Note: the PDK is modified. The flow below ran on IHP SG13G2 with a modified .lib file, in which the cells' delays, pin capacitances and power were randomly rescaled. The results are therefore not those of the original IHP SG13G2. The other PDK files (.lef, .gds, wire RC) are unchanged.

File: src/rtl/pipe_hazard_ctrl_pkg.sv
// riscv_pipe_pkg: shared opcodes, forward selects and FSM state.
// Imported by the hazard controller, its interface and sub-module.
package riscv_pipe_pkg;

  localparam logic [6:0] OPC_OP     = 7'b0110011;
  localparam logic [6:0] OPC_OP_IMM = 7'b0010011;
  localparam logic [6:0] OPC_LOAD   = 7'b0000011;
  localparam logic [6:0] OPC_STORE  = 7'b0100011;
  localparam logic [6:0] OPC_BRANCH = 7'b1100011;
  localparam logic [6:0] OPC_JAL    = 7'b1101111;
  localparam logic [6:0] OPC_JALR   = 7'b1100111;
  localparam logic [6:0] OPC_LUI    = 7'b0110111;
  localparam logic [6:0] OPC_AUIPC  = 7'b0010111;

  typedef enum logic [1:0] {
    FWD_RF  = 2'b00,
    FWD_MEM = 2'b01,
    FWD_WB  = 2'b10
  } fwd_sel_t;

  typedef enum logic [1:0] {
    ST_RUN     = 2'd0,
    ST_LDSTALL = 2'd1,
    ST_FLUSH   = 2'd2,
    ST_MEMWAIT = 2'd3
  } pipe_state_t;

endpackage

File: src/rtl/pipe_hazard_ctrl_if.sv
// Hazard-controller bundle: ID/EX/MEM/WB info in, stage control out.
// master = pipeline side, slave = controller. Perf: PIPE_HAZARD_PERF_EN.
interface pipe_hazard_ctrl_if
`ifdef PIPE_HAZARD_PERF_EN
  #(parameter int PERF_W = 32)
`endif
  ;
  logic [31:0] id_instr;
  logic        id_valid;
  logic [4:0]  ex_rd;
  logic        ex_memread;
  logic [4:0]  ex_rs1;
  logic [4:0]  ex_rs2;
  logic        ex_redirect;
  logic [4:0]  mem_rd;
  logic        mem_regwrite;
  logic [4:0]  wb_rd;
  logic        wb_regwrite;
  logic        dmem_req;
  logic        dmem_ack;
  logic        pc_en;
  logic        if_id_en;
  logic        id_ex_en;
  logic        ex_mem_en;
  logic        mem_wb_en;
  logic        flush_if_id;
  logic        bubble_id_ex;
  logic [1:0]  fwd_a;
  logic [1:0]  fwd_b;
  logic [1:0]  ctrl_state;
`ifdef PIPE_HAZARD_PERF_EN
  logic [PERF_W-1:0] perf_stall_cnt;
  logic [PERF_W-1:0] perf_flush_cnt;
`endif

  modport master (
    output id_instr, id_valid,
    output ex_rd, ex_memread,
    output ex_rs1, ex_rs2, ex_redirect,
    output mem_rd, mem_regwrite,
    output wb_rd, wb_regwrite,
    output dmem_req, dmem_ack,
    input  pc_en, if_id_en, id_ex_en,
    input  ex_mem_en, mem_wb_en,
    input  flush_if_id, bubble_id_ex,
    input  fwd_a, fwd_b, ctrl_state
`ifdef PIPE_HAZARD_PERF_EN
    , input perf_stall_cnt, perf_flush_cnt
`endif
  );

  modport slave (
    input  id_instr, id_valid,
    input  ex_rd, ex_memread,
    input  ex_rs1, ex_rs2, ex_redirect,
    input  mem_rd, mem_regwrite,
    input  wb_rd, wb_regwrite,
    input  dmem_req, dmem_ack,
    output pc_en, if_id_en, id_ex_en,
    output ex_mem_en, mem_wb_en,
    output flush_if_id, bubble_id_ex,
    output fwd_a, fwd_b, ctrl_state
`ifdef PIPE_HAZARD_PERF_EN
    , output perf_stall_cnt, perf_flush_cnt
`endif
  );

endinterface

File: src/rtl/pipe_hazard_ctrl_hazard_detect.sv
// hazard_detect: ID register-usage decode, load-use compare, EX forwarding.
// In: ID instr/valid, EX/MEM/WB regs. Out: o_load_use, o_fwd_a, o_fwd_b.
module hazard_detect
  import riscv_pipe_pkg::*;
(
  input  logic [31:0] i_id_instr,
  input  logic        i_id_valid,
  input  logic [4:0]  i_ex_rd,
  input  logic        i_ex_memread,
  input  logic [4:0]  i_ex_rs1,
  input  logic [4:0]  i_ex_rs2,
  input  logic [4:0]  i_mem_rd,
  input  logic        i_mem_regwrite,
  input  logic [4:0]  i_wb_rd,
  input  logic        i_wb_regwrite,
  output logic        o_load_use,
  output fwd_sel_t    o_fwd_a,
  output fwd_sel_t    o_fwd_b
);

  logic [6:0] w_opc;
  logic [4:0] w_rs1;
  logic [4:0] w_rs2;
  logic       w_use_rs1;
  logic       w_use_rs2;

  assign w_opc = i_id_instr[6:0];
  assign w_rs1 = i_id_instr[19:15];
  assign w_rs2 = i_id_instr[24:20];

  always_comb begin
    w_use_rs1 = 1'b1;
    w_use_rs2 = 1'b0;
    case (w_opc)
      OPC_LUI, OPC_AUIPC, OPC_JAL:
        w_use_rs1 = 1'b0;
      OPC_OP, OPC_STORE, OPC_BRANCH:
        w_use_rs2 = 1'b1;
      OPC_OP_IMM, OPC_LOAD, OPC_JALR: ;
      default: ;
    endcase
  end

  // x0 is excluded once here via ex_rd, so the source match needs no check.
  assign o_load_use = i_ex_memread
                    && (i_ex_rd != 5'd0)
                    && i_id_valid
                    && ((w_use_rs1 && (w_rs1 == i_ex_rd))
                     || (w_use_rs2 && (w_rs2 == i_ex_rd)));

  function automatic fwd_sel_t pick(input logic [4:0] rs);
    if (i_mem_regwrite && i_mem_rd != 5'd0 && i_mem_rd == rs)
      return FWD_MEM;
    else if (i_wb_regwrite && i_wb_rd != 5'd0 && i_wb_rd == rs)
      return FWD_WB;
    else
      return FWD_RF;
  endfunction

  assign o_fwd_a = pick(i_ex_rs1);
  assign o_fwd_b = pick(i_ex_rs2);

endmodule

File: src/rtl/pipe_hazard_ctrl.sv
// pipe_hazard_ctrl: run/stall/flush/freeze sequencer for the 5-stage pipe.
// Ports: clk, rst_n (sync, active-low), bus (slave). Perf: PIPE_HAZARD_PERF_EN.
module pipe_hazard_ctrl
  import riscv_pipe_pkg::*;
#(
  parameter int FLUSH_DEPTH = 2
`ifdef PIPE_HAZARD_PERF_EN
  , parameter int PERF_W = 32
`endif
) (
  input  logic         clk,
  input  logic         rst_n,
  pipe_hazard_ctrl_if.slave bus
);

  localparam int FD = (FLUSH_DEPTH < 1) ? 1 :
                      (FLUSH_DEPTH > 3) ? 3 : FLUSH_DEPTH;
  localparam logic [1:0] FCNT_LD = 2'(FD - 1);

  pipe_state_t r_state, w_state_nxt;
  pipe_state_t r_ret, w_ret_nxt;
  logic [1:0]  r_fcnt, w_fcnt_nxt;

  logic     w_load_use;
  logic     w_mem_stall;
  fwd_sel_t w_fwd_a;
  fwd_sel_t w_fwd_b;
  logic     w_pc_en, w_if_id_en, w_id_ex_en;
  logic     w_ex_mem_en, w_mem_wb_en;
  logic     w_flush, w_bubble;

  hazard_detect u_hd (
    .i_id_instr     (bus.id_instr),
    .i_id_valid     (bus.id_valid),
    .i_ex_rd        (bus.ex_rd),
    .i_ex_memread   (bus.ex_memread),
    .i_ex_rs1       (bus.ex_rs1),
    .i_ex_rs2       (bus.ex_rs2),
    .i_mem_rd       (bus.mem_rd),
    .i_mem_regwrite (bus.mem_regwrite),
    .i_wb_rd        (bus.wb_rd),
    .i_wb_regwrite  (bus.wb_regwrite),
    .o_load_use     (w_load_use),
    .o_fwd_a        (w_fwd_a),
    .o_fwd_b        (w_fwd_b)
  );

  assign w_mem_stall = bus.dmem_req && !bus.dmem_ack;

  always_ff @(posedge clk) begin
    if (!rst_n) begin
      r_state <= ST_RUN;
      r_ret   <= ST_RUN;
      r_fcnt  <= 2'd0;
    end else begin
      r_state <= w_state_nxt;
      r_ret   <= w_ret_nxt;
      r_fcnt  <= w_fcnt_nxt;
    end
  end

  always_comb begin
    w_state_nxt = r_state;
    w_ret_nxt   = r_ret;
    w_fcnt_nxt  = r_fcnt;
    unique case (r_state)
      ST_RUN, ST_LDSTALL: begin
        if (w_mem_stall) begin
          w_state_nxt = ST_MEMWAIT;
          w_ret_nxt   = ST_RUN;
        end else if (bus.ex_redirect) begin
          w_state_nxt = (FD > 1) ? ST_FLUSH : ST_RUN;
          w_fcnt_nxt  = FCNT_LD;
        end else if (w_load_use && r_state == ST_RUN) begin
          w_state_nxt = ST_LDSTALL;
        end else begin
          w_state_nxt = ST_RUN;
        end
      end
      ST_FLUSH: begin
        if (w_mem_stall) begin
          w_state_nxt = ST_MEMWAIT;
          w_ret_nxt   = ST_FLUSH;
        end else begin
          w_fcnt_nxt  = r_fcnt - 2'd1;
          w_state_nxt = (r_fcnt == 2'd1) ? ST_RUN : ST_FLUSH;
        end
      end
      ST_MEMWAIT: begin
        if (bus.dmem_ack)
          w_state_nxt = r_ret;
      end
      default: w_state_nxt = ST_RUN;
    endcase
  end

  always_comb begin
    w_pc_en     = 1'b1;
    w_if_id_en  = 1'b1;
    w_id_ex_en  = 1'b1;
    w_ex_mem_en = 1'b1;
    w_mem_wb_en = 1'b1;
    w_flush     = 1'b0;
    w_bubble    = 1'b0;
    unique case (r_state)
      ST_RUN, ST_LDSTALL: begin
        if (w_mem_stall) begin
          {w_pc_en, w_if_id_en, w_id_ex_en,
           w_ex_mem_en, w_mem_wb_en} = 5'b0;
        end else if (bus.ex_redirect) begin
          w_flush  = 1'b1;
          w_bubble = 1'b1;
        end else if (w_load_use && r_state == ST_RUN) begin
          w_pc_en    = 1'b0;
          w_if_id_en = 1'b0;
          w_bubble   = 1'b1;
        end
      end
      ST_FLUSH: begin
        if (w_mem_stall) begin
          {w_pc_en, w_if_id_en, w_id_ex_en,
           w_ex_mem_en, w_mem_wb_en} = 5'b0;
        end else begin
          w_flush  = 1'b1;
          w_bubble = 1'b1;
        end
      end
      ST_MEMWAIT: begin
        {w_pc_en, w_if_id_en, w_id_ex_en,
         w_ex_mem_en, w_mem_wb_en} = 5'b0;
      end
      default: ;
    endcase
  end

  assign bus.pc_en        = w_pc_en;
  assign bus.if_id_en     = w_if_id_en;
  assign bus.id_ex_en     = w_id_ex_en;
  assign bus.ex_mem_en    = w_ex_mem_en;
  assign bus.mem_wb_en    = w_mem_wb_en;
  assign bus.flush_if_id  = w_flush;
  assign bus.bubble_id_ex = w_bubble;
  assign bus.fwd_a        = w_fwd_a;
  assign bus.fwd_b        = w_fwd_b;
  assign bus.ctrl_state   = r_state;

`ifdef PIPE_HAZARD_PERF_EN
  logic [PERF_W-1:0] r_stall_cnt;
  logic [PERF_W-1:0] r_flush_cnt;

  always_ff @(posedge clk) begin
    if (!rst_n) begin
      r_stall_cnt <= '0;
      r_flush_cnt <= '0;
    end else begin
      if (!w_pc_en)
        r_stall_cnt <= r_stall_cnt + 1'b1;
      if (w_flush)
        r_flush_cnt <= r_flush_cnt + 1'b1;
    end
  end

  assign bus.perf_stall_cnt = r_stall_cnt;
  assign bus.perf_flush_cnt = r_flush_cnt;
`endif

endmodule

File: src/flat_wrapper.sv
// flat-port wrapper written by rule: the top's interface ports become plain ports
module pipe_hazard_ctrl_flat import riscv_pipe_pkg::*;
#(
  parameter int FLUSH_DEPTH = 2

)
  (clk, rst_n, bus_id_instr, bus_id_valid, bus_ex_rd, bus_ex_memread, bus_ex_rs1, bus_ex_rs2, bus_ex_redirect, bus_mem_rd, bus_mem_regwrite, bus_wb_rd, bus_wb_regwrite, bus_dmem_req, bus_dmem_ack, bus_pc_en, bus_if_id_en, bus_id_ex_en, bus_ex_mem_en, bus_mem_wb_en, bus_flush_if_id, bus_bubble_id_ex, bus_fwd_a, bus_fwd_b, bus_ctrl_state);
  pipe_hazard_ctrl_if bus_i ();
  input  logic clk;
  input  logic rst_n;
  input wire logic [$bits(bus_i.id_instr)-1:0] bus_id_instr;
  input wire logic [$bits(bus_i.id_valid)-1:0] bus_id_valid;
  input wire logic [$bits(bus_i.ex_rd)-1:0] bus_ex_rd;
  input wire logic [$bits(bus_i.ex_memread)-1:0] bus_ex_memread;
  input wire logic [$bits(bus_i.ex_rs1)-1:0] bus_ex_rs1;
  input wire logic [$bits(bus_i.ex_rs2)-1:0] bus_ex_rs2;
  input wire logic [$bits(bus_i.ex_redirect)-1:0] bus_ex_redirect;
  input wire logic [$bits(bus_i.mem_rd)-1:0] bus_mem_rd;
  input wire logic [$bits(bus_i.mem_regwrite)-1:0] bus_mem_regwrite;
  input wire logic [$bits(bus_i.wb_rd)-1:0] bus_wb_rd;
  input wire logic [$bits(bus_i.wb_regwrite)-1:0] bus_wb_regwrite;
  input wire logic [$bits(bus_i.dmem_req)-1:0] bus_dmem_req;
  input wire logic [$bits(bus_i.dmem_ack)-1:0] bus_dmem_ack;
  output wire logic [$bits(bus_i.pc_en)-1:0] bus_pc_en;
  output wire logic [$bits(bus_i.if_id_en)-1:0] bus_if_id_en;
  output wire logic [$bits(bus_i.id_ex_en)-1:0] bus_id_ex_en;
  output wire logic [$bits(bus_i.ex_mem_en)-1:0] bus_ex_mem_en;
  output wire logic [$bits(bus_i.mem_wb_en)-1:0] bus_mem_wb_en;
  output wire logic [$bits(bus_i.flush_if_id)-1:0] bus_flush_if_id;
  output wire logic [$bits(bus_i.bubble_id_ex)-1:0] bus_bubble_id_ex;
  output wire logic [$bits(bus_i.fwd_a)-1:0] bus_fwd_a;
  output wire logic [$bits(bus_i.fwd_b)-1:0] bus_fwd_b;
  output wire logic [$bits(bus_i.ctrl_state)-1:0] bus_ctrl_state;
  assign bus_i.id_instr = bus_id_instr;
  assign bus_i.id_valid = bus_id_valid;
  assign bus_i.ex_rd = bus_ex_rd;
  assign bus_i.ex_memread = bus_ex_memread;
  assign bus_i.ex_rs1 = bus_ex_rs1;
  assign bus_i.ex_rs2 = bus_ex_rs2;
  assign bus_i.ex_redirect = bus_ex_redirect;
  assign bus_i.mem_rd = bus_mem_rd;
  assign bus_i.mem_regwrite = bus_mem_regwrite;
  assign bus_i.wb_rd = bus_wb_rd;
  assign bus_i.wb_regwrite = bus_wb_regwrite;
  assign bus_i.dmem_req = bus_dmem_req;
  assign bus_i.dmem_ack = bus_dmem_ack;
  assign bus_pc_en = bus_i.pc_en;
  assign bus_if_id_en = bus_i.if_id_en;
  assign bus_id_ex_en = bus_i.id_ex_en;
  assign bus_ex_mem_en = bus_i.ex_mem_en;
  assign bus_mem_wb_en = bus_i.mem_wb_en;
  assign bus_flush_if_id = bus_i.flush_if_id;
  assign bus_bubble_id_ex = bus_i.bubble_id_ex;
  assign bus_fwd_a = bus_i.fwd_a;
  assign bus_fwd_b = bus_i.fwd_b;
  assign bus_ctrl_state = bus_i.ctrl_state;
  pipe_hazard_ctrl #(.FLUSH_DEPTH(FLUSH_DEPTH)) u_core (.clk(clk), .rst_n(rst_n), .bus(bus_i));
endmodule
File: config.mk
export PLATFORM = ihp-sg13g2
export DESIGN_NAME = pipe_hazard_ctrl_flat
export DESIGN_NICKNAME = d
export VERILOG_FILES = /design/src/rtl/pipe_hazard_ctrl_pkg.sv /design/src/rtl/pipe_hazard_ctrl_if.sv /design/src/rtl/pipe_hazard_ctrl_hazard_detect.sv /design/src/rtl/pipe_hazard_ctrl.sv /design/src/flat_wrapper.sv
export SDC_FILE = /design/constraint.sdc
export NUM_CORES = 1
export LEC_CHECK = 0
export ABC_CLOCK_PERIOD_IN_PS = 1000
export BUFFER_PORTS_ARGS = -buffer_cell sg13g2_buf_2
export CAP_MARGIN = 20
export CORE_AREA = 18 18 81 84
export DETAILED_ROUTE_END_ITERATION = 7
export DIE_AREA = 0 0 99 102
export LIB_FILES = /design/modified/sg13g2_stdcell_typ_1p20V_25C.lib
export PLACE_DENSITY_LB_ADDON = 0.12
export SLEW_MARGIN = 20
export SYNTH_ARGS = -nofsm -noshare
export SYNTH_HDL_FRONTEND = slang
export SYNTH_HIERARCHICAL = 1
export SYNTH_SLANG_ARGS = --single-unit
File: constraint.sdc
create_clock -name clk -period 1 [get_ports clk]
set_clock_uncertainty 0.15 [all_clocks]
set_input_delay 0.05 -clock clk [delete_from_list [all_inputs] [get_ports clk]]
set_output_delay 0.05 -clock clk [all_outputs]
set_load 0.01 [all_outputs]
File: ihp-sg13g2_excerpts/config.mk
# Some lines of ihp-sg13g2/config.mk
# The design's config.mk overrides what is set with ?=.
export DONT_USE_CELLS += \
sg13g2_lgcp_1 \
sg13g2_sighold \
sg13g2_slgcp_1 \
sg13g2_dfrbp_2
export IO_PLACER_V ?= Metal2
export IO_PLACER_H ?= Metal3
export MIN_ROUTING_LAYER    ?= Metal2
export MAX_ROUTING_LAYER    ?= Metal5
File: ihp-sg13g2_excerpts/tech.lef
# Some lines of ihp-sg13g2/lef/sg13g2_tech.lef
LAYER Metal1
  TYPE ROUTING ;
  DIRECTION HORIZONTAL ;
  PITCH 0.42 ;
  WIDTH 0.16 ;
END Metal1
LAYER Metal2
  TYPE ROUTING ;
  DIRECTION VERTICAL ;
  PITCH 0.48 ;
  WIDTH 0.20 ;
END Metal2
LAYER Metal3
  TYPE ROUTING ;
  DIRECTION HORIZONTAL ;
  PITCH 0.42 ;
  WIDTH 0.20 ;
END Metal3
LAYER Metal4
  TYPE ROUTING ;
  DIRECTION VERTICAL ;
  PITCH 0.48 ;
  WIDTH 0.20 ;
END Metal4
LAYER Metal5
  TYPE ROUTING ;
  DIRECTION HORIZONTAL ;
  PITCH 0.42 ;
  WIDTH 0.20 ;
END Metal5
# Some lines of ihp-sg13g2/lef/sg13g2_stdcell.lef
SITE CoreSite
  CLASS CORE ;
  SIZE 0.48 BY 3.78 ;
END CoreSite
File: ihp-sg13g2_excerpts/setRC.tcl
# Some lines of ihp-sg13g2/setRC.tcl
# kohm/um and pF/um, for estimates until the routed wires are extracted.
set_layer_rc -layer Metal2 -resistance 2.53519E-03 -capacitance 1.69121E-04
set_layer_rc -layer Metal3 -resistance 1.54329E-03 -capacitance 1.82832E-04
set_layer_rc -layer Metal4 -resistance 6.31424E-04 -capacitance 1.66454E-04
set_layer_rc -layer Metal5 -resistance 6.84051E-04 -capacitance 8.57431E-05
set_wire_rc -signal -resistance 2.07259E-03 -capacitance 1.73072E-04
set_wire_rc -clock -resistance 2.48603E-03 -capacitance 1.44812E-04
File: ihp-sg13g2_excerpts/modified/cells.lib
/* Modified .lib (not the original IHP SG13G2 values) */
/* An excerpt, not the whole library; the values are the modified ones that the flow read. Cells:
   for some kinds of gate, the type with the most total area after synthesis (run 1). Some cells of
   the worst setup path after layout (run 1) are included. Delay tables are given for some arcs of
   that path, cut to the rows and columns near its slews and loads. Where several tables fit an
   arc's edges, the slowest sets its delay; tables that set no delay on this path are left out.
   Further tables are examples, with their first few index points only. Everything else is left out.
   */
/* /design/modified/sg13g2_stdcell_typ_1p20V_25C.lib (modified) */
library (sg13g2_stdcell_typ_1p20V_25C) {
  delay_model : table_lookup;
  capacitive_load_unit (1,pf);
  leakage_power_unit : "1pW";
  time_unit : "1ns";
  voltage_unit : "1V";
  input_threshold_pct_fall : 50;
  input_threshold_pct_rise : 50;
  nom_voltage : 1.2;
  output_threshold_pct_fall : 50;
  output_threshold_pct_rise : 50;
  slew_lower_threshold_pct_fall : 20;
  slew_lower_threshold_pct_rise : 20;
  slew_upper_threshold_pct_fall : 80;
  slew_upper_threshold_pct_rise : 80;
  power_lut_template (POWER_7x7ds1) {
    variable_1 : input_transition_time;
    variable_2 : total_output_net_capacitance;
  }
  lu_table_template (TIMING_DELAY_7x7ds1) {
    variable_1 : input_net_transition;
    variable_2 : total_output_net_capacitance;
  }
  power_lut_template (passive_POWER_7x1ds1) {
    variable_1 : input_transition_time;
  }
  cell (sg13g2_a21oi_1) {
    area : 9.072;
    cell_leakage_power : 116.767;
    pin (Y) {
      direction : "output";
      function : "!((A1*A2)+B1)";
      max_capacitance : 0.3;
    }
    pin (A1) {
      direction : "input";
      capacitance : 0.00322489;
    }
    pin (A2) {
      direction : "input";
      capacitance : 0.00326295;
    }
    pin (B1) {
      direction : "input";
      capacitance : 0.00307977;
    }
  }
  cell (sg13g2_a221oi_1) {
    area : 14.5152;
    pin (Y) {
      direction : "output";
      function : "!((A1*A2)+(B1*B2)+C1)";
      max_capacitance : 0.3;
      timing () {
        related_pin : "C1";
        timing_sense : negative_unate;
        timing_type : combinational;
        when : "(!A1 * !A2 * B1 * !B2)";
        cell_fall (TIMING_DELAY_7x7ds1) {
          index_1 ("0.0186, 0.0966, 0.174");
          index_2 ("0.001, 0.0234");
          values ( \
            "0.0241595, 0.0735927", \
            "0.0482364, 0.118312", \
            "0.0612414, 0.152013" \
          );
        }
      }
    }
    pin (A1) {
      direction : "input";
      capacitance : 0.00317421;
    }
    pin (A2) {
      direction : "input";
      capacitance : 0.00321264;
    }
    pin (B1) {
      direction : "input";
      capacitance : 0.00312925;
    }
    pin (B2) {
      direction : "input";
      capacitance : 0.00323203;
    }
    pin (C1) {
      direction : "input";
      capacitance : 0.00305581;
    }
  }
  cell (sg13g2_and2_1) {
    area : 9.072;
    cell_leakage_power : 156.875;
    pin (X) {
      direction : "output";
      function : "(A*B)";
      max_capacitance : 0.3;
      timing () {
        related_pin : "A";
        timing_sense : positive_unate;
        timing_type : combinational;
        cell_rise (TIMING_DELAY_7x7ds1) {
          index_1 ("0.0186, 0.0966, 0.174");
          index_2 ("0.001, 0.0234");
          values ( \
            "0.0364636, 0.0742951", \
            "0.054168, 0.0925348", \
            "0.065786, 0.104607" \
          );
        }
      }
    }
    pin (A) {
      direction : "input";
      capacitance : 0.00277139;
    }
    pin (B) {
      direction : "input";
      capacitance : 0.00276437;
    }
  }
  cell (sg13g2_buf_1) {
    area : 7.2576;
    pin (X) {
      direction : "output";
      function : "A";
      max_capacitance : 0.3;
      timing () {
        related_pin : "A";
        timing_sense : positive_unate;
        timing_type : combinational;
        cell_rise (TIMING_DELAY_7x7ds1) {
          index_1 ("0.0966, 0.174");
          index_2 ("0.001, 0.0234");
          values ( \
            "0.0630605, 0.113413", \
            "0.0788789, 0.129792" \
          );
        }
      }
    }
    pin (A) {
      direction : "input";
      capacitance : 0.0026029;
    }
  }
  cell (sg13g2_buf_2) {
    area : 9.072;
    pin (X) {
      direction : "output";
      function : "A";
      max_capacitance : 0.6;
      timing () {
        related_pin : "A";
        timing_sense : positive_unate;
        timing_type : combinational;
        cell_fall (TIMING_DELAY_7x7ds1) {
          index_1 ("0.0186, 0.0966, 0.174");
          index_2 ("0.001, 0.0468, 0.078");
          values ( \
            "0.0463963, 0.0931517, 0.119857", \
            "0.0739698, 0.121713, 0.148483", \
            "0.0920983, 0.141289, 0.168175" \
          );
        }
      }
    }
    pin (A) {
      direction : "input";
      capacitance : 0.00301215;
    }
  }
  cell (sg13g2_buf_8) {
    area : 23.5872;
    cell_leakage_power : 1039.04;
    pin (X) {
      direction : "output";
      function : "A";
      max_capacitance : 2.4;
    }
    pin (A) {
      direction : "input";
      capacitance : 0.00985065;
    }
  }
  cell (sg13g2_dfrbpq_1) {
    area : 48.9888;
    cell_leakage_power : 975.086;
    pin (Q) {
      direction : "output";
      function : "IQ";
      max_capacitance : 0.3;
      timing () {
        related_pin : "CLK";
        timing_sense : non_unate;
        timing_type : rising_edge;
        cell_rise (TIMING_DELAY_7x7ds1) {
          index_1 ("0.0186, 0.0966");
          index_2 ("0.001, 0.0234");
          values ( \
            "0.140681, 0.1994", \
            "0.174495, 0.233732" \
          );
        }
      }
    }
    pin (CLK) {
      direction : "input";
      capacitance : 0.0026312;
      internal_power () {
        rise_power (passive_POWER_7x1ds1) {
          index_1 ("0.0186, 0.0966, 0.174");
          values ( \
            "0.01889, 0.0182295, 0.0182746" \
          );
        }
      }
    }
    pin (D) {
      direction : "input";
      capacitance : 0.00134864;
    }
    pin (RESET_B) {
      direction : "input";
      capacitance : 0.00483233;
    }
    ff (IQ,IQN) {
      clear : "RESET_B'";
      clocked_on : "CLK";
      next_state : "D";
    }
  }
  cell (sg13g2_dlygate4sd3_1) {
    area : 16.3296;
    pin (X) {
      direction : "output";
      function : "A";
      max_capacitance : 0.3;
      timing () {
        related_pin : "A";
        timing_sense : positive_unate;
        timing_type : combinational;
        cell_fall (TIMING_DELAY_7x7ds1) {
          index_1 ("0.0186, 0.0966");
          index_2 ("0.001, 0.0234");
          values ( \
            "0.272787, 0.33216", \
            "0.305577, 0.364931" \
          );
        }
      }
    }
    pin (A) {
      direction : "input";
      capacitance : 0.00172701;
    }
  }
  cell (sg13g2_inv_1) {
    area : 5.4432;
    cell_leakage_power : 90.0946;
    pin (Y) {
      direction : "output";
      function : "!(A)";
      max_capacitance : 0.3;
      timing () {
        related_pin : "A";
        timing_sense : negative_unate;
        timing_type : combinational;
        cell_rise (TIMING_DELAY_7x7ds1) {
          index_1 ("0.0186, 0.0966");
          index_2 ("0.001, 0.0234, 0.039");
          values ( \
            "0.0185082, 0.0764072, 0.115323", \
            "0.0358501, 0.114641, 0.155108" \
          );
        }
      }
    }
    pin (A) {
      direction : "input";
      capacitance : 0.00318287;
    }
  }
  cell (sg13g2_mux2_1) {
    area : 18.144;
    cell_leakage_power : 298.07;
    pin (X) {
      direction : "output";
      function : "(!S*A0)+(S*A1)";
      max_capacitance : 0.3;
      timing () {
        related_pin : "A0";
        timing_sense : positive_unate;
        timing_type : combinational;
        cell_rise (TIMING_DELAY_7x7ds1) {
          index_1 ("0.0186, 0.0966, 0.174");
          index_2 ("0.001, 0.0234, 0.039");
          values ( \
            "0.0676534, 0.128128, 0.16614", \
            "0.0980647, 0.158824, 0.196918", \
            "0.118759, 0.180283, 0.2185" \
          );
        }
      }
    }
    pin (A0) {
      direction : "input";
      capacitance : 0.00286397;
    }
    pin (A1) {
      direction : "input";
      capacitance : 0.00297115;
    }
    pin (S) {
      direction : "input";
      capacitance : 0.00520182;
    }
  }
  cell (sg13g2_nand2b_1) {
    area : 9.072;
    cell_leakage_power : 208.361;
    pin (Y) {
      direction : "output";
      function : "!(!A_N*B)";
      max_capacitance : 0.3;
      timing () {
        related_pin : "A_N";
        timing_sense : positive_unate;
        timing_type : combinational;
        cell_rise (TIMING_DELAY_7x7ds1) {
          index_1 ("0.0186, 0.0966, 0.174");
          index_2 ("0.001, 0.0234, 0.039");
          values ( \
            "0.0281285, 0.063484, 0.0869854", \
            "0.0461382, 0.0818019, 0.105404", \
            "0.0574965, 0.0934864, 0.117051" \
          );
        }
      }
    }
    pin (A_N) {
      direction : "input";
      capacitance : 0.00257851;
    }
    pin (B) {
      direction : "input";
      capacitance : 0.00347918;
    }
  }
  cell (sg13g2_nor2b_2) {
    area : 12.7008;
    pin (Y) {
      direction : "output";
      function : "!(A+!B_N)";
      max_capacitance : 0.6;
      timing () {
        related_pin : "A";
        timing_sense : negative_unate;
        timing_type : combinational;
        cell_rise (TIMING_DELAY_7x7ds1) {
          index_1 ("0.0186, 0.0966, 0.174");
          index_2 ("0.001, 0.0468, 0.078");
          values ( \
            "0.0227342, 0.123519, 0.190248", \
            "0.0379659, 0.14966, 0.216492", \
            "0.0456604, 0.174508, 0.242294" \
          );
        }
      }
    }
    pin (A) {
      direction : "input";
      capacitance : 0.00521792;
    }
    pin (B_N) {
      direction : "input";
      capacitance : 0.00246603;
    }
  }
  cell (sg13g2_nor4_2) {
    area : 21.7728;
    cell_leakage_power : 197.54;
    pin (Y) {
      direction : "output";
      function : "!(A+B+C+D)";
      max_capacitance : 0.6;
      internal_power () {
        related_pin : "D";
        rise_power (POWER_7x7ds1) {
          index_1 ("0.0186, 0.0966, 0.174");
          index_2 ("0.001, 0.0468, 0.078");
          values ( \
            "0.0110335, 0.0119962, 0.0119728", \
            "0.0105547, 0.0112782, 0.0113974", \
            "0.0109535, 0.0110692, 0.0111756" \
          );
        }
      }
    }
    pin (A) {
      direction : "input";
      capacitance : 0.00529817;
    }
    pin (B) {
      direction : "input";
      capacitance : 0.00525979;
    }
    pin (C) {
      direction : "input";
      capacitance : 0.0052183;
    }
    pin (D) {
      direction : "input";
      capacitance : 0.00509125;
    }
  }
  cell (sg13g2_o21ai_1) {
    area : 9.072;
    cell_leakage_power : 210.222;
    pin (Y) {
      direction : "output";
      function : "!((A1+A2)*B1)";
      max_capacitance : 0.3;
      timing () {
        related_pin : "A1";
        timing_sense : negative_unate;
        timing_type : combinational;
        cell_rise (TIMING_DELAY_7x7ds1) {
          index_1 ("0.0186, 0.0966");
          index_2 ("0.001, 0.0234, 0.039");
          values ( \
            "0.0387681, 0.129704, 0.191971", \
            "0.055302, 0.148499, 0.21093" \
          );
        }
      }
    }
    pin (A1) {
      direction : "input";
      capacitance : 0.0034727;
    }
    pin (A2) {
      direction : "input";
      capacitance : 0.00344082;
    }
    pin (B1) {
      direction : "input";
      capacitance : 0.00330592;
    }
  }
  cell (sg13g2_or4_1) {
    area : 14.5152;
    cell_leakage_power : 227.119;
    pin (X) {
      direction : "output";
      function : "(A+B+C+D)";
      max_capacitance : 0.3;
      timing () {
        related_pin : "A";
        timing_sense : positive_unate;
        timing_type : combinational;
        cell_rise (TIMING_DELAY_7x7ds1) {
          index_1 ("0.0186, 0.0966");
          index_2 ("0.001, 0.0234, 0.039");
          values ( \
            "0.0425565, 0.0864303, 0.114267", \
            "0.0696969, 0.113474, 0.14132" \
          );
        }
      }
    }
    pin (A) {
      direction : "input";
      capacitance : 0.00243258;
    }
    pin (B) {
      direction : "input";
      capacitance : 0.00234732;
    }
    pin (C) {
      direction : "input";
      capacitance : 0.00231653;
    }
    pin (D) {
      direction : "input";
      capacitance : 0.00223935;
    }
  }
  cell (sg13g2_tiehi) {
    area : 7.2576;
    cell_leakage_power : 55.7435;
    pin (L_HI) {
      direction : "output";
      function : "1";
    }
  }
  cell (sg13g2_xor2_1) {
    area : 14.5152;
    cell_leakage_power : 303.1;
    pin (X) {
      direction : "output";
      function : "(A^B)";
      max_capacitance : 0.3;
      timing () {
        related_pin : "A";
        timing_sense : non_unate;
        timing_type : combinational;
        cell_rise (TIMING_DELAY_7x7ds1) {
          index_1 ("0.0186, 0.0966, 0.174");
          index_2 ("0.001, 0.0234");
          values ( \
            "0.0340612, 0.110587", \
            "0.050657, 0.129785", \
            "0.060813, 0.145945" \
          );
        }
      }
      internal_power () {
        related_pin : "B";
        rise_power (POWER_7x7ds1) {
          index_1 ("0.0186, 0.0966, 0.174");
          index_2 ("0.001, 0.0234, 0.039");
          values ( \
            "0.00771841, 0.00726362, 0.0070285", \
            "0.00696148, 0.00690118, 0.00674927", \
            "0.00679242, 0.00681542, 0.00670393" \
          );
        }
      }
    }
    pin (A) {
      direction : "input";
      capacitance : 0.00545801;
    }
    pin (B) {
      direction : "input";
      capacitance : 0.00487883;
    }
  }
}
# results with the modified .lib
**Use of the excerpt's cells after synthesis (run 1)**

Cells by type:

| cell type | number | area (µm²) |
|---|---|---|
| xor2_1 | 21 | 304.8 |
| dfrbpq_1 | 5 | 244.9 |
| nor4_2 | 5 | 108.9 |
| a21oi_1 | 8 | 72.6 |
| o21ai_1 | 7 | 63.5 |
| or4_1 | 4 | 58.1 |
| buf_8 | 2 | 47.2 |
| mux2_1 | 2 | 36.3 |
| and2_1 | 3 | 27.2 |
| inv_1 | 5 | 27.2 |
| nand2b_1 | 3 | 27.2 |
| buf_1 | 3 | 21.8 |
| a221oi_1 | 1 | 14.5 |
| nor2b_2 | 1 | 12.7 |
| tiehi | 1 | 7.3 |
| other types (14) | 36 | 393.7 |
| total | 107 | 1467.8 |

**Slew, load and delay along the final worst setup path (run 1)**

With extracted wires. A load is pins plus wire; the timer also models wire resistance, so a delay can differ from the table's value at that load.

- Path type: input-to-output
- Input arrival: 0.0500 ns

Arcs:

| cell type | arc | transitions | wire delay to the input (ns) | input slew (ns) | fanout | output load (pF) | cell delay (ns) |
|---|---|---|---|---|---|---|---|
| dlygate4sd3_1 | A to X | fall to fall | 0.0000 | 0.0000 | 1 | 0.0039 | 0.2727 |
| buf_2 | A to X | fall to fall | 0.0000 | 0.0299 | 3 | 0.0131 | 0.0628 |
| nor2b_2 | A to Y | fall to rise | 0.0001 | 0.0247 | 6 | 0.0302 | 0.0884 |
| buf_1 | A to X | rise to rise | 0.0003 | 0.1020 | 5 | 0.0221 | 0.1116 |
| a221oi_1 | C1 to Y | rise to fall | 0.0001 | 0.0743 | 2 | 0.0082 | 0.0619 |
| buf_2 | A to X | fall to fall | 0.0000 | 0.0995 | 1 | 0.0128 | 0.0868 |

- Arrival: 0.7348 ns
- Data required time: 0.8000 ns
- Path slack: 0.0652 ns

# results with the modified .lib
==> results.sh, run 1 <==
export IMPL_root_buffer="buf_2"
export IMPL_vdd_drop_max_mv=3.10
export IMPL_seqPwrFrac_pct=51.0
export IMPL_num_tap_cells=0
export IMPL_num_io_pins=79
export IMPL_grt_pass1_wl_um=6180
export IMPL_power_density_nw_per_um2=472
export IMPL_worstSetupEndpoint="bus_if_id_en"
export IMPL_clk_pin_slew_ns=0.03
export IMPL_grt_max_degree=9
export IMPL_cts_max_level=1
export IMPL_synth_common_cells="21 x xor2_1, 9 x xnor2_1, 8 x a21oi_1"
export IMPL_initial_core_util_pct=36.6
export IMPL_final_area_um2=2120
export IMPL_yosys_warnings=5
export IMPL_metal4_wirelength_um=24
export IMPL_syn_to_final_growth_pct=44.1
export IMPL_p_comb_share_pct=33.2
export IMPL_worstSetupPathType="in -> out"
export IMPL_hold_viol=0
export IMPL_finalMaxSlewViolations=0
export IMPL_avgViaCountPerCell=4.97
export IMPL_syn_inst=107
export IMPL_critical_path_required_ns=0.80
export IMPL_via_count=889
export IMPL_ys_seq_elements=5
export IMPL_tns_ns=0
export IMPL_syn_cell_area_um2=1470
export IMPL_startpoint="bus_dmem_ack"
export IMPL_fin_crit_sh_pct=93.5
export IMPL_multi_input_area_um2=1130
export IMPL_clock_fmax_mhz=1070
export IMPL_die_area_um2=10100
export IMPL_cts_buffer_depth=2
export IMPL_core_um2=4010
export IMPL_antenna_found_initial=0
export IMPL_regToRegStartpoint="u_core/bus.ctrl_state[0]"
export IMPL_sw_frac_of_total_pct=19.2
export IMPL_synth_top_cell_area_share_pct=20.8
export IMPL_placed_area_um2=2020
export IMPL_synthDistinctLibCells=29
export IMPL_hold_class="in -> reg"
export IMPL_maxCapViolCount=0
export IMPL_drt_wl_total_um=4050
export IMPL_drt_metal2_wl_um=2420
export IMPL_r2r_cells=4
export IMPL_n_fill_cell=251
export IMPL_synthMuxAreaShare_pct=2.47
export IMPL_seq_area_um2=245
export IMPL_rsz0062_at_grt="false"
export IMPL_grt_overflow=0
export IMPL_p_int_w=0.000807
export IMPL_fp_dieW_um=99
export IMPL_clock_sinks=5
export IMPL_drt_iter0_markers=24
export IMPL_die_y_um=102
export IMPL_cts_tree="done"
export IMPL_hpwl_um=3620
export IMPL_fin_nets=246
export IMPL_grt_pass1_vias=974
export IMPL_num_antenna_cells=0
export IMPL_synth_area_per_cell_um2=13.7
export IMPL_cp_arrival_ns=0.73
export IMPL_ys_seq_area_share_pct=16.7
export IMPL_synth_area_leaders="xor2_1 21%, dfrbpq_1 17%, xnor2_1 8.9%"
export IMPL_start_kind="input port"
export IMPL_post_synth_top_count_cell="xor2_1"
export IMPL_grt_use_total_pct=5.58
export IMPL_drive_above_1_share_pct=43.0
export IMPL_reg2reg_slack_ns=0.22
export IMPL_synth_compound_area_share_pct=14.0
export IMPL_cts_setup_buffers=0
export IMPL_cp_max_fo=6
export IMPL_drc_errors=0
export IMPL_metal3_wirelength_um=1610
export IMPL_hp_start="bus_dmem_req"
export IMPL_cts_buffers=3
export IMPL_synthFlopType="dfrbpq_1"
export IMPL_synthSimpleGateAreaFrac_pct=30.2
export IMPL_drtAntennaViolNets=0
export IMPL_insertion_delay_ns=0.10
export IMPL_max_slew_margin_pct=93.5
export IMPL_fp_row_count=17
export IMPL_portBuffers=63
export IMPL_switching_power_w=0.000192
export IMPL_synth_comb_area_leader="simple AND/OR/NAND/NOR gates"
export IMPL_fanout_violations=0
export IMPL_dr_pass1_iters=4
export IMPL_worst_slew_pin_slew_ns=0.162
export IMPL_wl_per_cell_um=22.6
export IMPL_globalplace_congestion=0.592
export IMPL_synth_xor_area_share_pct=29.7
export IMPL_critPathCaptureType="output port"
export IMPL_timing_rr_end="u_core/r_fcnt[0]"
export IMPL_synth_top_cell_by_area="xor2_1"
export IMPL_p_clk_share_pct=15.8
export IMPL_status="completed"
export IMPL_p_leak_nw=139
export IMPL_finalSetupViolCount=0
export IMPL_min_period_ns=0.935
-- metal layers --
metal   GRT usage, %  up-vias  part of all wire [%]
Metal1             -      510                     -
Metal2          14.6      375                    60
Metal3          8.36        4                    40
Metal4             0        0                  0.59
Metal5             0        -                     0
-- per-stage QoR --
| step | worst slack (ns) | utilization [%] | hold slack (ns) | std cells | power, W |
|---|---|---|---|---|---|
| CTS | 0.0277 | 52.5 | 0.0164 | 179 | 0.000999 |
| finish | 0.0652 | 52.8 | 0.0183 | 179 | 0.000999 |
| global placement | 0.0725 | 50.4 | 0.0271 | 172 | 0.000826 |
| detailed placement | 0.0300 | 50.4 | 0.0335 | 172 | 0.000832 |
| floorplan | 0.127 | - | -0.0264 | 111 | 0.000681 |
| global route | 0.0125 | 52.8 | 0.0493 | 179 | 0.00104 |
-- cells in the final DEF (no fill, tap or decap), types with 4 or more instances in the layout --
cell / count
nor2_1: 6
nor4_2: 6
or4_1: 4
a21oi_1: 8
xnor2_1: 9
o21ai_1: 7
buf_2: 66
buf_1: 4
inv_1: 5
xor2_1: 21
tiehi: 5
dfrbpq_1: 5
-- power groups by stage --
stage | combinational (W) | sequential [W] | clock (W)
floorplan | 0.000172 | 0.000509 | 0
global placement | 0.000314 | 0.000512 | 0
detailed placement | 0.000320 | 0.000512 | 0
CTS | 0.000331 | 0.000509 | 0.000160
global route | 0.000359 | 0.000511 | 0.000174
finish | 0.000332 | 0.000509 | 0.000158
-- cells by family after synthesis --
| family | Yosys count |
|---|---|
| compound gates | 20 |
| xor+xnor | 30 |
| buf+inv | 10 |
| flops | 5 |
| mux | 2 |
| other cells | 1 |
| simple gates | 39 |
-- layout make-up --
type / count / share of cell area [%]
Inverter: 5 / 1.29
Multi-Input combinational cell: 91 / 53.4
Sequential cell: 5 / 11.6
Timing Repair Buffer: 69 / 30.4
Tie cell: 5 / 1.72
Clock buffer: 4 / 1.63
-- critical path, cell delays in order --
cell and delay (ns):
dlygate4sd3_1 0.27, buf_2 0.06, nor2b_2 0.09, buf_1 0.11, a221oi_1 0.06, buf_2 0.09
-- how the worst min path moves through the flow --
stage          cells after the start                       end
2_1_floorplan                      2          u_core/r_fcnt[0]
3_3_place_gp                       3          u_core/r_fcnt[0]
3_5_place_dp                       3          u_core/r_fcnt[0]
4_1_cts                            5  u_core/bus.ctrl_state[0]
5_1_grt                            5  u_core/bus.ctrl_state[0]
6_report                           5  u_core/bus.ctrl_state[0]
-- timing repair --
item,CTS,global route
hold buffers,3,0
hold endpoints to repair,5,0
gates resized for setup,0,1
setup endpoints to repair,0,2
-- flip-flops by register name, indices dropped and copies added (netlist names) --
name / flops
u_core/bus.ctrl_state: 2
u_core/r_fcnt: 2
u_core/r_ret: 1
Note: power is estimated with default switching activity, not from simulation.
==> inputs of run 2 (changes only) <==
Settings changed: PLACE_DENSITY set to 0.75, PLACE_DENSITY_LB_ADDON 0.12 to not set.
# results with the modified .lib
==> run 2 against run 1 <==
Net effect: register-to-register slack worse by 0.02 ns; count of clock-buffer cells in the layout stayed put; routed wire length is 3.9% higher; largest cell class unchanged; largest power group unchanged; highest routed layer unchanged.
==> results.sh, run 2 (same netlist as run 1, synthesis figures left out) <==
export IMPL_regToRegStartpoint="u_core/bus.ctrl_state[0]"
export IMPL_root_buffer="buf_2"
export IMPL_fanout_violations=0
export IMPL_worstSetupPathType="in -> out"
export IMPL_reg2reg_slack_ns=0.20
export IMPL_cp_max_fo=8
export IMPL_num_antenna_cells=0
export IMPL_cp_arrival_ns=0.73
export IMPL_rsz0062_at_grt="false"
export IMPL_cts_max_level=1
export IMPL_fp_row_count=17
export IMPL_die_y_um=102
export IMPL_num_io_pins=79
export IMPL_fin_crit_sh_pct=93.2
export IMPL_drtAntennaViolNets=0
export IMPL_start_kind="input port"
export IMPL_die_area_um2=10100
export IMPL_layout_common_cells="67 x buf_2, 21 x xor2_1, 9 x xnor2_1, 7 x a21oi_1, 7 x o21ai_1"
export IMPL_max_slew_margin_pct=93.5
export IMPL_grt_pass1_wl_um=6610
export IMPL_drc_errors=0
export IMPL_final_core_util_pct=53.4
export IMPL_drt_iter0_markers=64
export IMPL_min_period_ns=0.932
export IMPL_portBuffers=63
export IMPL_grt_pass1_vias=1017
export IMPL_dr_pass1_iters=4
export IMPL_grt_overflow=0
export IMPL_cts_buffers=3
export IMPL_worst_slew_pin_slew_ns=0.164
export IMPL_grt_max_degree=9
export IMPL_hold_viol=0
export IMPL_critical_path_required_ns=0.80
export IMPL_hpwl_um=3700
export IMPL_fp_dieW_um=99
export IMPL_globalplace_congestion=0.606
export IMPL_worstSetupEndpoint="bus_if_id_en"
export IMPL_status="completed"
export IMPL_final_common_cell="buf_2"
export IMPL_finalSetupViolCount=0
export IMPL_maxCapViolCount=0
export IMPL_cts_buffer_depth=2
export IMPL_p_leak_nw=141
export IMPL_hold_class="in -> reg"
export IMPL_finalMaxSlewViolations=0
export IMPL_power_density_nw_per_um2=475
export IMPL_hp_start="bus_dmem_req"
export IMPL_tns_ns=0
export IMPL_num_tap_cells=0
export IMPL_clock_fmax_mhz=1070
export IMPL_drt_wl_total_um=4210
export IMPL_cts_tree="done"
export IMPL_critPathCaptureType="output port"
export IMPL_fin_nets=248
export IMPL_initial_core_util_pct=36.6
export IMPL_clk_pin_slew_ns=0.03
export IMPL_drive_above_1_share_pct=44.8
export IMPL_startpoint="bus_dmem_ack"
export IMPL_clock_sinks=5
export IMPL_via_count=959
export IMPL_syn_to_final_growth_pct=45.9
export IMPL_r2r_cells=5
export IMPL_core_um2=4010
export IMPL_vdd_drop_max_mv=3.49
export IMPL_timing_rr_end="u_core/r_fcnt[1]"
export IMPL_antenna_found_initial=0
export IMPL_avgViaCountPerCell=5.30
export IMPL_insertion_delay_ns=0.11
export IMPL_wl_per_cell_um=23.3
export IMPL_grt_use_total_pct=5.92
run 2: changes by cell type in the layout (fill, tap and decap cells not counted), sizes merged:
cell,previous run,this run
buf,70,72
run 2: area by class of cell:
type                       count  area (µm²)
clock buffer                   4        34.5
sequential                     5         249
timing repair buffer          71         659
inverter                       5        27.2
fill                         240        1870
multi-input combinational     91        1140
tie                            5        36.3
run 2: metrics by stage:
| stage | total power [W] | setup slack, ns | hold WS, ns | cells | area [µm²] |
|---|---|---|---|---|---|
| 2_1_floorplan | 0.000681 | 0.127 | -0.0264 | 111 | 1500 |
| 3_3_place_gp | 0.000824 | 0.0682 | 0.0292 | 173 | 2030 |
| 3_5_place_dp | 0.000834 | 0.0537 | 0.0336 | 173 | 2030 |
| 4_1_cts | 0.00101 | 0.0424 | 0.0100 | 180 | 2110 |
| 5_1_grt | 0.00106 | 0.00195 | 0.0219 | 181 | 2140 |
| 6_report | 0.00102 | 0.0681 | 0.0161 | 181 | 2140 |
run 2: how the worst min path moves through the flow:
stage	cells after the start	slack, ns	endpoint
after floorplan	2	-0.03	u_core/r_fcnt[0]
after global placement	3	0.03	u_core/r_fcnt[0]
after detailed placement	3	0.03	u_core/r_fcnt[0]
final	5	0.02	u_core/bus.ctrl_state[0]
after global routing	5	0.02	u_core/bus.ctrl_state[0]
after CTS	5	0.01	u_core/bus.ctrl_state[0]
run 2: what timing repair did:
action,4_1_cts,5_1_grt
hold buffers,3,0
setup endpoints to repair,0,5
gates resized for setup,0,5
hold endpoints to repair,5,0
setup buffers,0,1
run 2: critical path, stage by stage:
cell and delay, ns:
dlygate4sd3_1 0.26, buf_2 0.06, nor2b_2 0.03, buf_2 0.09
a221oi_1 0.13, buf_2 0.10
run 2: layer usage:
layer	wire length (µm)	global-route usage, %	share of wire, %	up-vias
Metal1	-	-	-	517
Metal2	2360	15.6	56	412
Metal3	1730	8.77	41	30
Metal4	121	0	2.9	0
Metal5	0	0	0	-
run 2: report_power, final:
part	switching, W	internal, W	total [W]
Clock	0.0000567	0.000109	0.000166
Sequential	0.00000949	0.000498	0.000507
Combinational	0.000136	0.000208	0.000344
Total	0.000202	0.000814	0.00102
==> inputs of run 3 (changes only) <==
Settings changed: CTS_CLUSTER_DIAMETER set to 120, RECOVER_POWER set to 25.
# results with the modified .lib
==> run 3 against run 2 <==
Net effect: via count grew 0.73%; combinational power down 1%; routed wire length grew 0.45%; final area decreased by 1.1%; cell count unchanged; core utilization decreased by 0.59 points; power down 0.35%; register-to-register slack hardly changed; count of clock-buffer cells in the layout did not move; global-route usage unchanged; largest power group unchanged.
==> results.sh, run 3 (same netlist as run 1, synthesis figures left out) <==
export IMPL_maxCapViolCount=0
export IMPL_drt_wl_total_um=4230
export IMPL_worstSetupPathType="in -> out"
export IMPL_min_period_ns=0.932
export IMPL_antenna_found_initial=0
export IMPL_cts_tree="done"
export IMPL_report_power_total_w=0.00101
export IMPL_cts_buffers=3
export IMPL_critical_path_max_stage_delay_ns=0.26
export IMPL_max_slew_margin_pct=93.2
export IMPL_power_density_nw_per_um2=478
export IMPL_hpwl_um=3700
export IMPL_grt_use_total_pct=5.92
export IMPL_fin_crit_sh_pct=93.2
export IMPL_slowest_stage="dlygate4sd3_1"
export IMPL_layout_common_cells="66 x buf_2, 21 x xor2_1, 9 x xnor2_1, 7 x a21oi_1, 7 x o21ai_1"
export IMPL_drt_iter0_markers=65
export IMPL_via_count=966
export IMPL_vdd_drop_max_mv=3.49
export IMPL_grt_max_degree=9
export IMPL_avgViaCountPerCell=5.34
export IMPL_drc_errors=0
export IMPL_hold_class="in -> reg"
export IMPL_path_buf_inv=4
export IMPL_status="completed"
export IMPL_core_um2=4010
export IMPL_grt_pass1_wl_um=6610
export IMPL_drive_above_1_share_pct=43.1
export IMPL_r2r_cells=5
export IMPL_num_io_pins=79
export IMPL_cts_max_level=1
export IMPL_finalMaxSlewViolations=0
export IMPL_final_common_cell="buf_2"
export IMPL_cp_depth=6
export IMPL_globalplace_congestion=0.606
export IMPL_die_area_um2=10100
export IMPL_p_leak_nw=142
export IMPL_fanout_violations=0
export IMPL_fp_dieW_um=99
export IMPL_crit_chain="dlygate4sd3_1 -> buf_2 -> nor2b_2 -> buf_2 -> a221oi_1 -> buf_2"
export IMPL_drtAntennaViolNets=0
export IMPL_path_delay_family="buffers and inverters"
export IMPL_fin_nets=248
export IMPL_num_tap_cells=0
export IMPL_final_core_util_pct=52.8
export IMPL_cp_max_fo=8
export IMPL_insertion_delay_ns=0.11
export IMPL_hold_viol=0
export IMPL_clock_sinks=5
export IMPL_grt_pass1_vias=1017
export IMPL_startpoint="bus_dmem_ack"
export IMPL_root_buffer="buf_2"
export IMPL_portBuffers=63
export IMPL_tns_ns=0
export IMPL_dr_pass1_iters=4
export IMPL_critPathCaptureType="output port"
export IMPL_worst_slew_pin_slew_ns=0.169
export IMPL_regToRegStartpoint="u_core/bus.ctrl_state[0]"
export IMPL_num_antenna_cells=0
export IMPL_finalSetupViolCount=0
export IMPL_min_delay_path_depth=5
export IMPL_initial_core_util_pct=36.6
export IMPL_rsz0062_at_grt="false"
export IMPL_critical_path_required_ns=0.80
export IMPL_die_y_um=102
export IMPL_grt_overflow=0
export IMPL_start_kind="input port"
export IMPL_cp_arrival_ns=0.73
export IMPL_wl_per_cell_um=23.4
export IMPL_syn_to_final_growth_pct=44.3
export IMPL_crit_top_cell="buf_2"
export IMPL_fp_row_count=17
export IMPL_clock_fmax_mhz=1070
export IMPL_cts_buffer_depth=2
export IMPL_clk_pin_slew_ns=0.03
export IMPL_hp_start="bus_dmem_req"
## run 3: changes by cell type in the layout (fill, tap and decap cells not counted)
cell	previous run	this run
nor4_1	1	3
nor4_2	6	4
buf_2	67	66
buf_1	5	6
## run 3: what timing repair did
item	in CTS	in global routing
hold endpoints to repair	5	0
setup endpoints to repair	0	5
setup buffers	0	1
gates resized for setup	0	5
hold buffers	3	0
## run 3: final timing paths
kind	end	slack [ns]
worst max-delay path	bus_if_id_en	0.07
worst min-delay path	u_core/bus.ctrl_state[0]	0.02
worst max register to register	u_core/r_fcnt[1]	0.20
worst min register to register	u_core/r_ret[1]	0.10
## run 3: layout make-up
type / instances / area [µm²]
repair buffers: 71 / 657
fillers: 241 / 1890
flip-flops and latches: 5 / 249
inverters: 5 / 27.2
tie cells: 5 / 36.3
clock buffers: 4 / 34.5
multi-input cells: 91 / 1110
## run 3: worst min-delay path: cells and delay by family
family / cells / cell delay (ns)
buffers and inverters: 1 / 0.05
AO/OA/AOI/OAI: 2 / 0.10
AND/OR/NAND/NOR: 2 / 0.05
## run 3: per-layer routing
layer | wire length, µm | GRT usage (%) | vias to the layer above
Metal1 | - | - | 515
Metal2 | 2360 | 15.6 | 421
Metal3 | 1750 | 8.77 | 30
Metal4 | 121 | 0 | 0
Metal5 | 0 | 0 | -
## run 3: stage by stage
step                      setup WS (ns)  std cells  cell area [µm²]  hold WS [ns]
after detailed placement         0.0537        173             2030        0.0336
after CTS                        0.0424        180             2110        0.0100
after global placement           0.0682        173             2030        0.0292
final                            0.0676        181             2120        0.0159
after global routing            0.00195        181             2120        0.0219
after floorplan                   0.127        111             1500       -0.0264
## run 3: power breakdown
part / internal [W] / switching (W) / total, W
Clock: 0.000109 / 0.0000567 / 0.000166
Sequential: 0.000498 / 0.00000952 / 0.000508
Combinational: 0.000206 / 0.000134 / 0.000340
Total: 0.000813 / 0.000200 / 0.00101
